$ cat src/rtl/psdifir_pkg.sv
// Package: psdifir_pkg
// Shared definitions for the FIR MAC sequencer: default parameter values,
// channel index constants and the sequencer state enumeration.
package psdifir_pkg;

  localparam int NTAPS_DEF     = 16384;
  localparam int ADDR_W_DEF    = 14;
  localparam int DW_DEF        = 18;
  localparam int ACC_W_DEF     = 48;
  localparam int PIPE_LAT_DEF  = 3;
  localparam int OUT_SHIFT_DEF = 17;

  // Channel index; forms the MSB of the sample RAM address.
  localparam logic CH_LEFT  = 1'b0;
  localparam logic CH_RIGHT = 1'b1;

  typedef enum logic [2:0] {
    IDLE,
    WR_L,
    WR_R,
    RUN,
    DRAIN,
    LATCH,
    DONE
  } state_t;

endpackage

$ cat src/rtl/psdifir_mac_sequencer_if.sv
// Interface: psdifir_mac_sequencer_if
// Bus between the MAC sequencer and the shared sample RAM / coefficient ROM /
// MAC datapath.
//   smp_we     sample RAM write enable
//   smp_addr   sample RAM address {ch, ptr}
//   smp_wdata  sample RAM write data
//   coef_addr  coefficient ROM address (tap index)
//   mac_clear  zero accumulator together with the first mac_en of a channel
//   mac_en     accumulate product for the address issued this cycle
//   acc_in     accumulator value returned by the MAC
// Modports: master = sequencer side, slave = RAM/ROM/MAC side.
interface psdifir_mac_sequencer_if
  import psdifir_pkg::*;
#(
  parameter int ADDR_W = ADDR_W_DEF,
  parameter int DW     = DW_DEF,
  parameter int ACC_W  = ACC_W_DEF
) ();

  logic                    smp_we;
  logic [ADDR_W:0]         smp_addr;
  logic signed [DW-1:0]    smp_wdata;
  logic [ADDR_W-1:0]       coef_addr;
  logic                    mac_clear;
  logic                    mac_en;
  logic signed [ACC_W-1:0] acc_in;

  modport master (
    output smp_we, smp_addr, smp_wdata, coef_addr, mac_clear, mac_en,
    input  acc_in
  );

  modport slave (
    input  smp_we, smp_addr, smp_wdata, coef_addr, mac_clear, mac_en,
    output acc_in
  );

endinterface

$ cat src/rtl/psdifir_round_sat.sv
// Module: psdifir_round_sat
// Combinational round-half-up and saturate from the MAC accumulator width to
// the output sample width: y = sat((acc + 2^(OUT_SHIFT-1)) >>> OUT_SHIFT).
// Ports:
//   acc  in  ACC_W  signed accumulator value
//   y    out DW     signed rounded/saturated result
module psdifir_round_sat
  import psdifir_pkg::*;
#(
  parameter int ACC_W     = ACC_W_DEF,
  parameter int DW        = DW_DEF,
  parameter int OUT_SHIFT = OUT_SHIFT_DEF
) (
  input  logic signed [ACC_W-1:0] acc,
  output logic signed [DW-1:0]    y
);

  localparam logic signed [ACC_W:0] HALF = (ACC_W+1)'(1) << (OUT_SHIFT - 1);

  logic signed [ACC_W:0]  sum;
  logic signed [ACC_W:0]  shifted;
  logic [ACC_W-DW+1:0]    top;

  always_comb begin
    // One extra bit so adding the rounding constant can never wrap.
    sum     = $signed({acc[ACC_W-1], acc}) + HALF;
    shifted = sum >>> OUT_SHIFT;
    // The result fits when every bit from the output sign bit upward agrees.
    top     = shifted[ACC_W:DW-1];
    y       = shifted[DW-1:0];
    if (!(&top || ~|top)) begin
      if (shifted[ACC_W]) y = {1'b1, {(DW-1){1'b0}}};
      else                y = {1'b0, {(DW-1){1'b1}}};
    end
  end

endmodule

$ cat src/rtl/psdifir_mac_sequencer.sv
// Module: psdifir_mac_sequencer
// Sequences the shared FIR MAC datapath: writes each stereo sample pair into
// the circular sample RAM, runs the single MAC over the left then the right
// channel (NTAPS taps each), rounds/saturates the accumulator and pulses
// dataout_ready.
// Ports:
//   clock, reset_n          clock and synchronous active-low reset
//   datain_ready            one-cycle pulse, left_in/right_in valid
//   left_in, right_in       input samples
//   bus (master)            sample RAM / coefficient ROM / MAC bus
//   left_out, right_out     filtered outputs, held until next update
//   dataout_ready           one-cycle pulse, outputs updated
//   busy                    high whenever not IDLE
//   overrun                 sticky, input arrived while busy
// Configuration macro: PSDIFIR_SEQ_MONO_EN -- left channel only; the right
//   write and right MAC pass are skipped and right_out stays 0.
module psdifir_mac_sequencer
  import psdifir_pkg::*;
#(
  parameter int NTAPS     = NTAPS_DEF,
  parameter int ADDR_W    = ADDR_W_DEF,
  parameter int DW        = DW_DEF,
  parameter int ACC_W     = ACC_W_DEF,
  parameter int PIPE_LAT  = PIPE_LAT_DEF,
  parameter int OUT_SHIFT = OUT_SHIFT_DEF
) (
  input  logic                 clock,
  input  logic                 reset_n,
  input  logic                 datain_ready,
  input  logic signed [DW-1:0] left_in,
  input  logic signed [DW-1:0] right_in,
  psdifir_mac_sequencer_if.master bus,
  output logic signed [DW-1:0] left_out,
  output logic signed [DW-1:0] right_out,
  output logic                 dataout_ready,
  output logic                 busy,
  output logic                 overrun
);

  localparam int CNT_W = (PIPE_LAT > 1) ? $clog2(PIPE_LAT) : 1;

  state_t               state_reg, state_next;
  logic [ADDR_W-1:0]    wptr_reg;
  logic [ADDR_W-1:0]    k_reg;
  logic                 ch_reg;
  logic [CNT_W-1:0]     drain_reg;
  logic signed [DW-1:0] left_cap_reg;
`ifndef PSDIFIR_SEQ_MONO_EN
  logic signed [DW-1:0] right_cap_reg;
`endif
  logic signed [DW-1:0] left_out_reg;
  logic signed [DW-1:0] right_out_reg;
  logic                 overrun_reg;

  logic                 last_tap;
  logic                 drain_done;
  logic signed [DW-1:0] rs_y;

  assign last_tap   = (k_reg == ADDR_W'(NTAPS - 1));
  assign drain_done = (drain_reg == CNT_W'(PIPE_LAT - 1));

  // Single rounding stage shared by both channels; LATCH steers it by ch.
  psdifir_round_sat #(
    .ACC_W     (ACC_W),
    .DW        (DW),
    .OUT_SHIFT (OUT_SHIFT)
  ) u_round_sat (
    .acc (bus.acc_in),
    .y   (rs_y)
  );

  always_comb begin
    state_next    = state_reg;
    bus.smp_we    = 1'b0;
    bus.smp_addr  = '0;
    bus.smp_wdata = '0;
    bus.coef_addr = '0;
    bus.mac_en    = 1'b0;
    bus.mac_clear = 1'b0;
    dataout_ready = 1'b0;
    busy          = (state_reg != IDLE);

    case (state_reg)
      IDLE: begin
        if (datain_ready) state_next = WR_L;
      end
      WR_L: begin
        bus.smp_we    = 1'b1;
        bus.smp_addr  = {CH_LEFT, wptr_reg};
        bus.smp_wdata = left_cap_reg;
`ifdef PSDIFIR_SEQ_MONO_EN
        state_next    = RUN;
`else
        state_next    = WR_R;
`endif
      end
      WR_R: begin
`ifndef PSDIFIR_SEQ_MONO_EN
        bus.smp_we    = 1'b1;
        bus.smp_addr  = {CH_RIGHT, wptr_reg};
        bus.smp_wdata = right_cap_reg;
`endif
        state_next    = RUN;
      end
      RUN: begin
        // Newest sample pairs with tap 0; the subtraction wraps around the
        // circular buffer by construction.
        bus.smp_addr  = {ch_reg, wptr_reg - k_reg};
        bus.coef_addr = k_reg;
        bus.mac_en    = 1'b1;
        bus.mac_clear = (k_reg == '0);
        if (last_tap) state_next = DRAIN;
      end
      DRAIN: begin
        if (drain_done) state_next = LATCH;
      end
      LATCH: begin
`ifdef PSDIFIR_SEQ_MONO_EN
        state_next = DONE;
`else
        state_next = (ch_reg == CH_LEFT) ? RUN : DONE;
`endif
      end
      DONE: begin
        dataout_ready = 1'b1;
        state_next    = IDLE;
      end
      default: state_next = IDLE;
    endcase
  end

  always_ff @(posedge clock) begin
    if (!reset_n) begin
      state_reg     <= IDLE;
      wptr_reg      <= '0;
      k_reg         <= '0;
      ch_reg        <= CH_LEFT;
      drain_reg     <= '0;
      left_cap_reg  <= '0;
`ifndef PSDIFIR_SEQ_MONO_EN
      right_cap_reg <= '0;
`endif
      left_out_reg  <= '0;
      right_out_reg <= '0;
      overrun_reg   <= 1'b0;
    end else begin
      state_reg <= state_next;
      if (datain_ready && (state_reg != IDLE)) overrun_reg <= 1'b1;

      case (state_reg)
        IDLE: begin
          if (datain_ready) begin
            left_cap_reg  <= left_in;
`ifndef PSDIFIR_SEQ_MONO_EN
            right_cap_reg <= right_in;
`endif
            wptr_reg      <= wptr_reg + ADDR_W'(1);
            ch_reg        <= CH_LEFT;
          end
        end
        RUN: begin
          // NTAPS is the full address range, so k returns to 0 by itself.
          k_reg     <= k_reg + ADDR_W'(1);
          drain_reg <= '0;
        end
        DRAIN: begin
          drain_reg <= drain_reg + CNT_W'(1);
        end
        LATCH: begin
          if (ch_reg == CH_LEFT) left_out_reg  <= rs_y;
          else                   right_out_reg <= rs_y;
`ifndef PSDIFIR_SEQ_MONO_EN
          ch_reg <= ~ch_reg;
`endif
        end
        default: ;
      endcase
    end
  end

  assign left_out  = left_out_reg;
  assign right_out = right_out_reg;
  assign overrun   = overrun_reg;

endmodule

$ cat src/flat_wrapper.sv
// flat-port wrapper written by rule: the top's interface ports become plain ports
module psdifir_mac_sequencer_flat import psdifir_pkg::*;
#(
  parameter int NTAPS     = NTAPS_DEF,
  parameter int ADDR_W    = ADDR_W_DEF,
  parameter int DW        = DW_DEF,
  parameter int ACC_W     = ACC_W_DEF,
  parameter int PIPE_LAT  = PIPE_LAT_DEF,
  parameter int OUT_SHIFT = OUT_SHIFT_DEF
)
  (clock, reset_n, datain_ready, left_in, right_in, left_out, right_out, dataout_ready, busy, overrun, bus_smp_we, bus_smp_addr, bus_smp_wdata, bus_coef_addr, bus_mac_clear, bus_mac_en, bus_acc_in);
  psdifir_mac_sequencer_if #(.ADDR_W(ADDR_W), .DW(DW), .ACC_W(ACC_W)) bus_i ();
  input  logic clock;
  input  logic reset_n;
  input  logic datain_ready;
  input  logic signed [DW-1:0] left_in;
  input  logic signed [DW-1:0] right_in;
  output logic signed [DW-1:0] left_out;
  output logic signed [DW-1:0] right_out;
  output logic dataout_ready;
  output logic busy;
  output logic overrun;
  output wire logic [$bits(bus_i.smp_we)-1:0] bus_smp_we;
  output wire logic [$bits(bus_i.smp_addr)-1:0] bus_smp_addr;
  output wire logic [$bits(bus_i.smp_wdata)-1:0] bus_smp_wdata;
  output wire logic [$bits(bus_i.coef_addr)-1:0] bus_coef_addr;
  output wire logic [$bits(bus_i.mac_clear)-1:0] bus_mac_clear;
  output wire logic [$bits(bus_i.mac_en)-1:0] bus_mac_en;
  input wire logic [$bits(bus_i.acc_in)-1:0] bus_acc_in;
  assign bus_smp_we = bus_i.smp_we;
  assign bus_smp_addr = bus_i.smp_addr;
  assign bus_smp_wdata = bus_i.smp_wdata;
  assign bus_coef_addr = bus_i.coef_addr;
  assign bus_mac_clear = bus_i.mac_clear;
  assign bus_mac_en = bus_i.mac_en;
  assign bus_i.acc_in = bus_acc_in;
  psdifir_mac_sequencer #(.NTAPS(NTAPS), .ADDR_W(ADDR_W), .DW(DW), .ACC_W(ACC_W), .PIPE_LAT(PIPE_LAT), .OUT_SHIFT(OUT_SHIFT)) u_core (.clock(clock), .reset_n(reset_n), .datain_ready(datain_ready), .left_in(left_in), .right_in(right_in), .bus(bus_i), .left_out(left_out), .right_out(right_out), .dataout_ready(dataout_ready), .busy(busy), .overrun(overrun));
endmodule
$ cat config.mk
export PLATFORM = asap7
export DESIGN_NAME = psdifir_mac_sequencer_flat
export DESIGN_NICKNAME = d
export VERILOG_FILES = /design/src/rtl/psdifir_pkg.sv /design/src/rtl/psdifir_mac_sequencer_if.sv /design/src/rtl/psdifir_round_sat.sv /design/src/rtl/psdifir_mac_sequencer.sv /design/src/flat_wrapper.sv
export SDC_FILE = /design/constraint.sdc
export NUM_CORES = 1
export LEC_CHECK = 0
export BUFFER_PORTS_ARGS = -buffer_cell BUFx2_ASAP7_75t_R
export CORE_MARGIN = 1
export CORE_UTILIZATION = 40
export CORNER = TC
export DETAILED_ROUTE_END_ITERATION = 10
export HOLD_SLACK_MARGIN = 10.0
export PLACE_DENSITY_LB_ADDON = 0.25
export SETUP_SLACK_MARGIN = 30.0
export SYNTH_ARGS = -nofsm -noshare
export SYNTH_HDL_FRONTEND = slang
export SYNTH_HIERARCHICAL = 1
export SYNTH_MINIMUM_KEEP_SIZE = 0
export SYNTH_SLANG_ARGS = --single-unit
$ cat constraint.sdc
# times in ps, capacitances in fF
create_clock -name clock -period 410 [get_ports clock]
set_clock_uncertainty 5 [all_clocks]
set_input_delay 20.5 -clock clock [delete_from_list [all_inputs] [get_ports clock]]
set_output_delay 20.5 -clock clock [all_outputs]
set_load 5 [all_outputs]
==> load_flow_metrics.sql, run 1 <==
INSERT INTO impl_metrics (metric_group, metric, value, unit) VALUES
('pwr', 'cellLeakagePower', '137', 'nW'),
('grt', 'globalRoutem3Util', '0.177', ''),
('route', 'avgViaCountPerCell', '7.00', ''),
('clocking', 'cts_tree', 'built', ''),
('flow_run', 'drv_cap', '0', ''),
('route', 'drt-total-wl', '2380', 'µm'),
('finish', 'commonest_cells_after_routing_fill_and_taps_aside', 'BUFx2_ASAP7_75t_R, DFFHQNx1_ASAP7_75t_R, OA211x2_ASAP7_75t_R, BUFx3_ASAP7_75t_R, INVx1_ASAP7_75t_R', ''),
('logic_synthesis', 'mappedNetlistNets', '901', ''),
('route', 'drcViolationCount', '0', ''),
('floorplanning', 'top_level_ports', '176', ''),
('critical_path', 'critical_path_start_type', 'flop', ''),
('critical_path', 'critPathLaunch', 'u_core/k_reg[0]$_SDFFE_PN0P_', ''),
('logic_synthesis', 'yosysUniqueCellTypes', '47', ''),
('placement', 'dp_hpwl', '1700', 'µm'),
('grt', 'grt_remaining_overflow', '0', ''),
('sta', 'layout_setup_ws', '-21.0', 'ps'),
('grt', 'pin_count_of_the_biggest_net_entering_global_routing', '46', ''),
('grt', 'grt_pass1_vias', '8113', ''),
('sta', 'maxSlewViolCount', '0', ''),
('grt', 'grt_busiest_layer', 'M2', ''),
('finish', 'areaGrowthSynthToFinish', '27.5', '%'),
('logic_synthesis', 'gate_count_post_synth', '813', ''),
('finish', 'insertedDiodeCount', '0', ''),
('critical_path', 'critical_path_peak_fanout', '5', ''),
('critical_path', 'timing.rr.start', 'u_core/state_reg[1]$_SDFFE_PN0P_', ''),
('route', 'drt_first_pass_iters', '4', ''),
('finish', 'multi_input_area', '62.0', 'µm²'),
('clocking', 'clkSlewWorstSetupHoldPaths', '35', 'ps'),
('sta', 'fin_crit', '431', 'ps'),
('logic_synthesis', 'async_reset_ff_frac', '0', ''),
('logic_synthesis', 'synth_area', '103', 'µm²'),
('critical_path', 'worst-r2r-setup-slack', '39', 'ps'),
('clocking', 'clk_path_buf_depth', '2', ''),
('critical_path', 'setup.worst_path.end_class', 'primary output', ''),
('route', 'detailroute.via_count', '8575', ''),
('pwr', 'worst_ir_drop_vdd', '2800', 'µV'),
('critical_path', 'timing.critical_path.required', '385', 'ps'),
('sta', 'finalSetupViolations', '4', ''),
('clocking', 'tritoncts.num_buffers', '9', ''),
('grt', 'grt_first_pass_wirelength', '3820', 'µm'),
('pwr', 'power-per-cell-area', '6480', 'nW/µm²'),
('run_status', 'violations_in_the_final_reports', 'setup timing', ''),
('logic_synthesis', 'seq_area_frac_synth', '0.304', ''),
('critical_path', 'crit_path_end', 'bus_smp_addr[12]', ''),
('run_status', 'run_status', 'finished, violations left', ''),
('route', 'ant_nets', '0', ''),
('grt', 'grtUsageTotal', '0.0885', ''),
('critical_path', 'timing_worst_setup_path_type', 'reg2out', ''),
('critical_path', 'critical_path.reg2reg.endpoint', 'u_core/wptr_reg[11]$_SDFFE_PN0P_', ''),
('placement', 'dpl-instance-area', '115', 'µm²'),
('sta', 'final.period_utilization', '1.05', ''),
('floorplanning', 'initial_core_util', '0.411', ''),
('floorplanning', 'area_of_the_die', '324', 'µm²'),
('floorplanning', 'core.rowCount', '58', ''),
('logic_synthesis', 'syn_area_per_cell', '0.126', 'µm²'),
('route', 'avgRoutedWirePerCell', '1.95', 'µm'),
('critical_path', 'rr_worst_depth', '9', ''),
('grt', 'm4_usage', '0.0274', ''),
('placement', 'port_buffers', '159', ''),
('logic_synthesis', 'synth.yosys.warnings', '34', ''),
('sta', 'max_freq', '2320', 'MHz'),
('sta', 'worst_slew_margin_rel', '0.539', ''),
('grt', 'globalRoutem2Util', '0.205', ''),
('logic_synthesis', 'synth-main-ff-cell', 'DFFHQNx1_ASAP7_75t_R', ''),
('finish', 'register_area', '31.3', 'µm²'),
('finish', 'layout.cell_area.non_filler', '131', 'µm²'),
('clocking', 'insertion_delay', '71', 'ps'),
('critical_path', 'worst-endpoint-arrival', '405', 'ps'),
('sta', 'worst_tran_pin_value', '148', 'ps'),
('finish', 'final_common_cell', 'BUFx2_ASAP7_75t_R', ''),
('sta', 'finalHoldViolations', '0', '');
[final cells by class]
| type | instances | area share |
|---|---|---|
| well taps | 116 | 0.0259 |
| inverters | 76 | 0.0267 |
| clock buffers | 10 | 0.0104 |
| repair buffers | 355 | 0.214 |
| clock inverters | 6 | 0.00993 |
| flip-flops and latches | 107 | 0.239 |
| multi-input cells | 555 | 0.474 |
[stage by stage]
| stage | cells | total power, W | setup TNS, ps |
|---|---|---|---|
| 2_1_floorplan | 813 | 0.000573 | 0 |
| 3_3_place_gp | 1056 | 0.000620 | 0 |
| 3_5_place_dp | 1056 | 0.000621 | 0 |
| 4_1_cts | 1221 | 0.000846 | -60.1 |
| 5_1_grt | 1225 | 0.000872 | -155 |
| 6_report | 1225 | 0.000847 | -57.6 |
[cells in the mapped netlist (4+ instances only)]
cell | instances | area share
DFFHQNx1_ASAP7_75t_R | 107 | 0.30
OA211x2_ASAP7_75t_R | 86 | 0.098
INVx1_ASAP7_75t_R | 76 | 0.032
BUFx2_ASAP7_75t_R | 67 | 0.048
NAND2x1_ASAP7_75t_R | 67 | 0.057
AO21x1_ASAP7_75t_R | 57 | 0.049
AND3x1_ASAP7_75t_R | 47 | 0.040
XNOR2x2_ASAP7_75t_R | 44 | 0.069
AND2x2_ASAP7_75t_R | 34 | 0.029
OR3x1_ASAP7_75t_R | 26 | 0.022
AOI21x1_ASAP7_75t_R | 24 | 0.027
AND4x1_ASAP7_75t_R | 21 | 0.021
OAI22x1_ASAP7_75t_R | 20 | 0.028
OAI21x1_ASAP7_75t_R | 19 | 0.022
OR2x2_ASAP7_75t_R | 15 | 0.013
NOR2x1_ASAP7_75t_R | 14 | 0.012
OA21x2_ASAP7_75t_R | 9 | 0.0090
AND5x1_ASAP7_75t_R | 8 | 0.0091
AO22x1_ASAP7_75t_R | 8 | 0.010
OR4x1_ASAP7_75t_R | 7 | 0.0070
AND5x2_ASAP7_75t_R | 5 | 0.014
AO32x1_ASAP7_75t_R | 5 | 0.0057
XOR2x2_ASAP7_75t_R | 5 | 0.0078
BUFx6f_ASAP7_75t_R | 4 | 0.0057
NAND3x1_ASAP7_75t_R | 4 | 0.0063
[metal layers]
| metal | up-vias | wire length (µm) | share of wire |
|---|---|---|---|
| M1 | 3444 | - | - |
| M2 | 4614 | 961 | 0.40 |
| M3 | 421 | 1160 | 0.49 |
| M4 | 96 | 186 | 0.078 |
| M5 | 0 | 73 | 0.031 |
| M6 | 0 | 0 | 0 |
| M7 | - | 0 | 0 |
[logic make-up (layout without fill, tap and decap cells)]
group / count (synthesis) / after routing / synth area share
compound gates: 241 / 241 / 0.270
xor+xnor: 52 / 52 / 0.0818
fa+ha+maj: 4 / 4 / 0.00583
buf+inv: 151 / 447 / 0.0929
flops: 107 / 107 / 0.304
simple gates: 258 / 258 / 0.245
[critical path, stage by stage (launching register included)]
cell and delay [ps]:
DFFHQNx1_ASAP7_75t_R 59, INVx1_ASAP7_75t_R 18, NAND2x1_ASAP7_75t_R 14, FAx1_ASAP7_75t_R 30
INVx1_ASAP7_75t_R 14, MAJx2_ASAP7_75t_R 27, MAJx2_ASAP7_75t_R 28, AO21x2_ASAP7_75t_R 32
AO22x2_ASAP7_75t_R 31, XNOR2x2_ASAP7_75t_R 26, AO221x2_ASAP7_75t_R 35, BUFx6f_ASAP7_75t_R 21
[where the power goes]
group,total (W),leakage [nW],switching (W),internal (W)
Clock,0.000199,2.77,0.000123,0.0000763
Combinational,0.000283,110,0.000149,0.000134
Sequential,0.000364,23.9,0.0000188,0.000346
Total,0.000847,137,0.000291,0.000556
[worst min-delay path by stage]
stage                              start                                   end  slack (ps)
after CTS                 bus_acc_in[16]      u_core/right_out[0]$_SDFFE_PN0P_          10
after global routing      bus_acc_in[23]       u_core/left_out[6]$_SDFFE_PN0P_          10
final                     bus_acc_in[18]       u_core/left_out[1]$_SDFFE_PN0P_          13
after detailed placement     right_in[1]  u_core/right_cap_reg[1]$_SDFFE_PN0P_          51
after global placement       right_in[1]  u_core/right_cap_reg[1]$_SDFFE_PN0P_          51
after floorplan              right_in[3]  u_core/right_cap_reg[3]$_SDFFE_PN0P_          35
[what timing repair did]
| item | CTS | global route |
|---|---|---|
| pin swaps | 14 | 2 |
| resized for setup | 38 | 10 |
| setup buffers | 34 | 3 |
| hold buffers | 114 | 1 |
| hold endpoints to repair | 59 | 2 |
| cloned | 1 | 0 |
| endpoints found under the setup margin | 33 | 15 |
Power figures use the tool's default switching activity.
==> run 2, diff against run 1 <==
- GPL_TIMING_DRIVEN: default -> 0
- SKIP_CTS_REPAIR_TIMING: default -> 1
==> load_flow_metrics.sql, run 2 (synthesized netlist as in run 1, its figures left out) <==
INSERT INTO impl_metrics (metric_group, metric, value, unit) VALUES
('run_status', 'run_status', 'finished, violations left', ''),
('run_status', 'violations_in_the_final_reports', 'setup timing', ''),
('clocking', 'clock_root_buffer', 'BUFx4_ASAP7_75t_R', ''),
('placement', 'dpl-instance-area', '117', 'µm²'),
('grt', 'grt_first_pass_wirelength', '3700', 'µm'),
('critical_path', 'path_common_cell', 'BUFx6f_ASAP7_75t_R', ''),
('critical_path', 'worst-endpoint-arrival', '430', 'ps'),
('grt', 'grt_pass1_vias', '7485', ''),
('finish', 'finalNonFillerCells', '1283', ''),
('critical_path', 'worst_path_dominant_cell_family', 'adder cells', ''),
('route', 'm3RoutedLength', '1260', 'µm'),
('sta', 'final.period_utilization', '1.11', ''),
('sta', 'finalSetupViolations', '5', ''),
('finish', 'final_layout_size_suffix_gt1_frac', '0.565', ''),
('sta', 'worst_slew_margin_rel', '0.765', ''),
('flow_run', 'drv_cap', '0', ''),
('route', 'drt_first_pass_iters', '4', ''),
('clocking', 'cts_tree', 'built', ''),
('critical_path', 'critical_path_peak_fanout', '7', ''),
('critical_path', 'timing.critical_path.cells', 'BUFx6f, INVx4, NAND2x2, FAx1, INVx1, MAJx2, MAJx2, AO21x1, BUFx6f, AO22x2, XNOR2x2, AO221x2, BUFx6f', ''),
('critical_path', 'peak_per_stage_delay_on_the_critical_path', '58', 'ps'),
('finish', 'final_common_cell', 'BUFx2_ASAP7_75t_R', ''),
('finish', 'fill_cells', '1332', ''),
('sta', 'layout_setup_ws', '-45.5', 'ps'),
('clocking', 'insertion_delay', '72', 'ps'),
('critical_path', 'critical_path_start_type', 'flop', ''),
('placement', 'dp_hpwl', '1870', 'µm'),
('floorplanning', 'area_of_the_die', '324', 'µm²'),
('floorplanning', 'initial_core_util', '0.411', ''),
('finish', 'commonest_cells_after_routing_fill_and_taps_aside', 'BUFx2_ASAP7_75t_R, DFFHQNx1_ASAP7_75t_R, OA211x2_ASAP7_75t_R, BUFx3_ASAP7_75t_R, INVx1_ASAP7_75t_R', ''),
('finish', 'utilization', '0.550', ''),
('grt', 'grtUsageTotal', '0.0884', ''),
('critical_path', 'timing.critical_path.slowest_stage_cell', 'DFFHQNx1_ASAP7_75t_R', ''),
('hold_path', 'holdCritPathClass', 'in2reg', ''),
('grt', 'grt_remaining_overflow', '0', ''),
('finish', 'insertedDiodeCount', '0', ''),
('pwr', 'power-per-cell-area', '6410', 'nW/µm²'),
('sta', 'max_freq', '2200', 'MHz'),
('critical_path', 'timing_worst_setup_path_type', 'reg2out', ''),
('placement', 'gpl.final_weighted_congestion', '0.564', ''),
('critical_path', 'timing.critical_path.buf_inv', '5', ''),
('sta', 'worst_tran_pin_value', '75.3', 'ps'),
('route', 'drt-total-wl', '2580', 'µm'),
('clocking', 'tritoncts.num_buffers', '9', ''),
('sta', 'fin_crit', '456', 'ps'),
('route', 'topRoutingLayerUsed', 'M5', ''),
('clocking', 'clkSlewWorstSetupHoldPaths', '36', 'ps'),
('floorplanning', 'die_height', '18.0', 'µm'),
('finish', 'areaGrowthSynthToFinish', '33.8', '%'),
('clocking', 'clk_path_buf_depth', '2', ''),
('floorplanning', 'core_area', '249', 'µm²'),
('route', '1st_iter_drt_viols', '192', ''),
('floorplanning', 'top_level_ports', '176', ''),
('finish', 'layout.cell_area.non_filler', '137', 'µm²'),
('route', 'avgViaCountPerCell', '6.96', ''),
('critical_path', 'timing.critical_path.required', '385', 'ps'),
('sta', 'finalHoldViolations', '0', ''),
('pwr', 'worst_ir_drop_vdd', '2500', 'µV'),
('route', 'wl_m2', '1040', 'µm'),
('route', 'ant_nets', '0', ''),
('placement', 'place_inst', '1085', ''),
('pwr', 'fin_total_pwr', '0.000879', 'W'),
('critical_path', 'setup.worst_path.end_class', 'primary output', ''),
('route', 'avgRoutedWirePerCell', '2.01', 'µm'),
('grt', 'pin_count_of_the_biggest_net_entering_global_routing', '23', ''),
('route', 'drcViolationCount', '0', ''),
('pwr', 'cellLeakagePower', '148', 'nW'),
('sta', 'maxSlewViolCount', '0', ''),
('finish', 'nets', '1250', ''),
('clocking', 'number_of_sinks_on_the_clock_net', '107', ''),
('clocking', 'htreeDepth', '3', ''),
('floorplanning', 'fp.dieW', '18.0', 'µm'),
('floorplanning', 'core.rowCount', '58', ''),
('sta', 'rsz_0062_raised_after_global_routing', 'true', ''),
('placement', 'port_buffers', '156', ''),
('route', 'detailroute.wirelength.m4', '202', 'µm'),
('route', 'detailroute.via_count', '8934', '');
run 2: cell count changes in the layout (fill, tap and decap cells not counted), moves of 3 or more:
| cell | previous run | this run |
|---|---|---|
| BUFx6f_ASAP7_75t_R | 13 | 27 |
| BUFx3_ASAP7_75t_R | 77 | 68 |
| BUFx4f_ASAP7_75t_R | 0 | 3 |
| BUFx12f_ASAP7_75t_R | 0 | 4 |
| BUFx2_ASAP7_75t_R | 265 | 311 |
run 2: final cells by class:
class | count | area [µm²] | share of cell area
buffer | 75 | 7.77 | 0.0567
clock buffer | 9 | 0.919 | 0.00670
clock inverter | 7 | 1.85 | 0.0135
inverter | 76 | 3.50 | 0.0255
multi-input combinational | 555 | 62.3 | 0.454
sequential | 107 | 31.2 | 0.228
tap | 116 | 3.38 | 0.0247
timing repair buffer | 338 | 26.2 | 0.191
run 2: stage by stage:
stage	TNS (ps)	setup WS [ps]	hold slack, ps
after floorplan	0	30.5	34.9
after global placement	-247	-14.8	51.2
after detailed placement	-276	-15.5	51.3
after CTS	-892	-90.2	-34.2
after global routing	-232	-61.6	10.1
final	-127	-45.5	12.0
run 2: final timing paths:
path                                    start                                end  slack, ps  cells past startpoint
max              u_core/k_reg[0]$_SDFFE_PN0P_                   bus_smp_addr[12]        -46                     13
min                            bus_acc_in[46]  u_core/right_out[17]$_SDFFE_PN0P_         12                      5
max reg2reg  u_core/state_reg[1]$_SDFFE_PN0P_      u_core/k_reg[10]$_SDFFE_PN0P_         39                     11
min reg2reg  u_core/drain_reg[1]$_SDFFE_PN0P_   u_core/drain_reg[1]$_SDFFE_PN0P_         71                      2
run 2: metal layers:
layer,track usage,vias up
M1,-,3559
M3,0.172,493
M4,0.0251,96
M5,0.0259,0
M6,0,0
M2,0.209,4786
M7,0,-
run 2: worst register-to-register path: cells and delay by family, from the launching register on:
kind / cells / stage delay [ps]
XOR/XNOR: 1 / 32
flip-flops: 1 / 72
AND/OR/NAND/NOR: 6 / 159
buffers and inverters: 4 / 97
run 2: power by group:
group	switching, W	internal, W
clock network	0.000132	0.0000571
registers	0.0000200	0.000345
logic	0.000160	0.000164
total	0.000312	0.000566
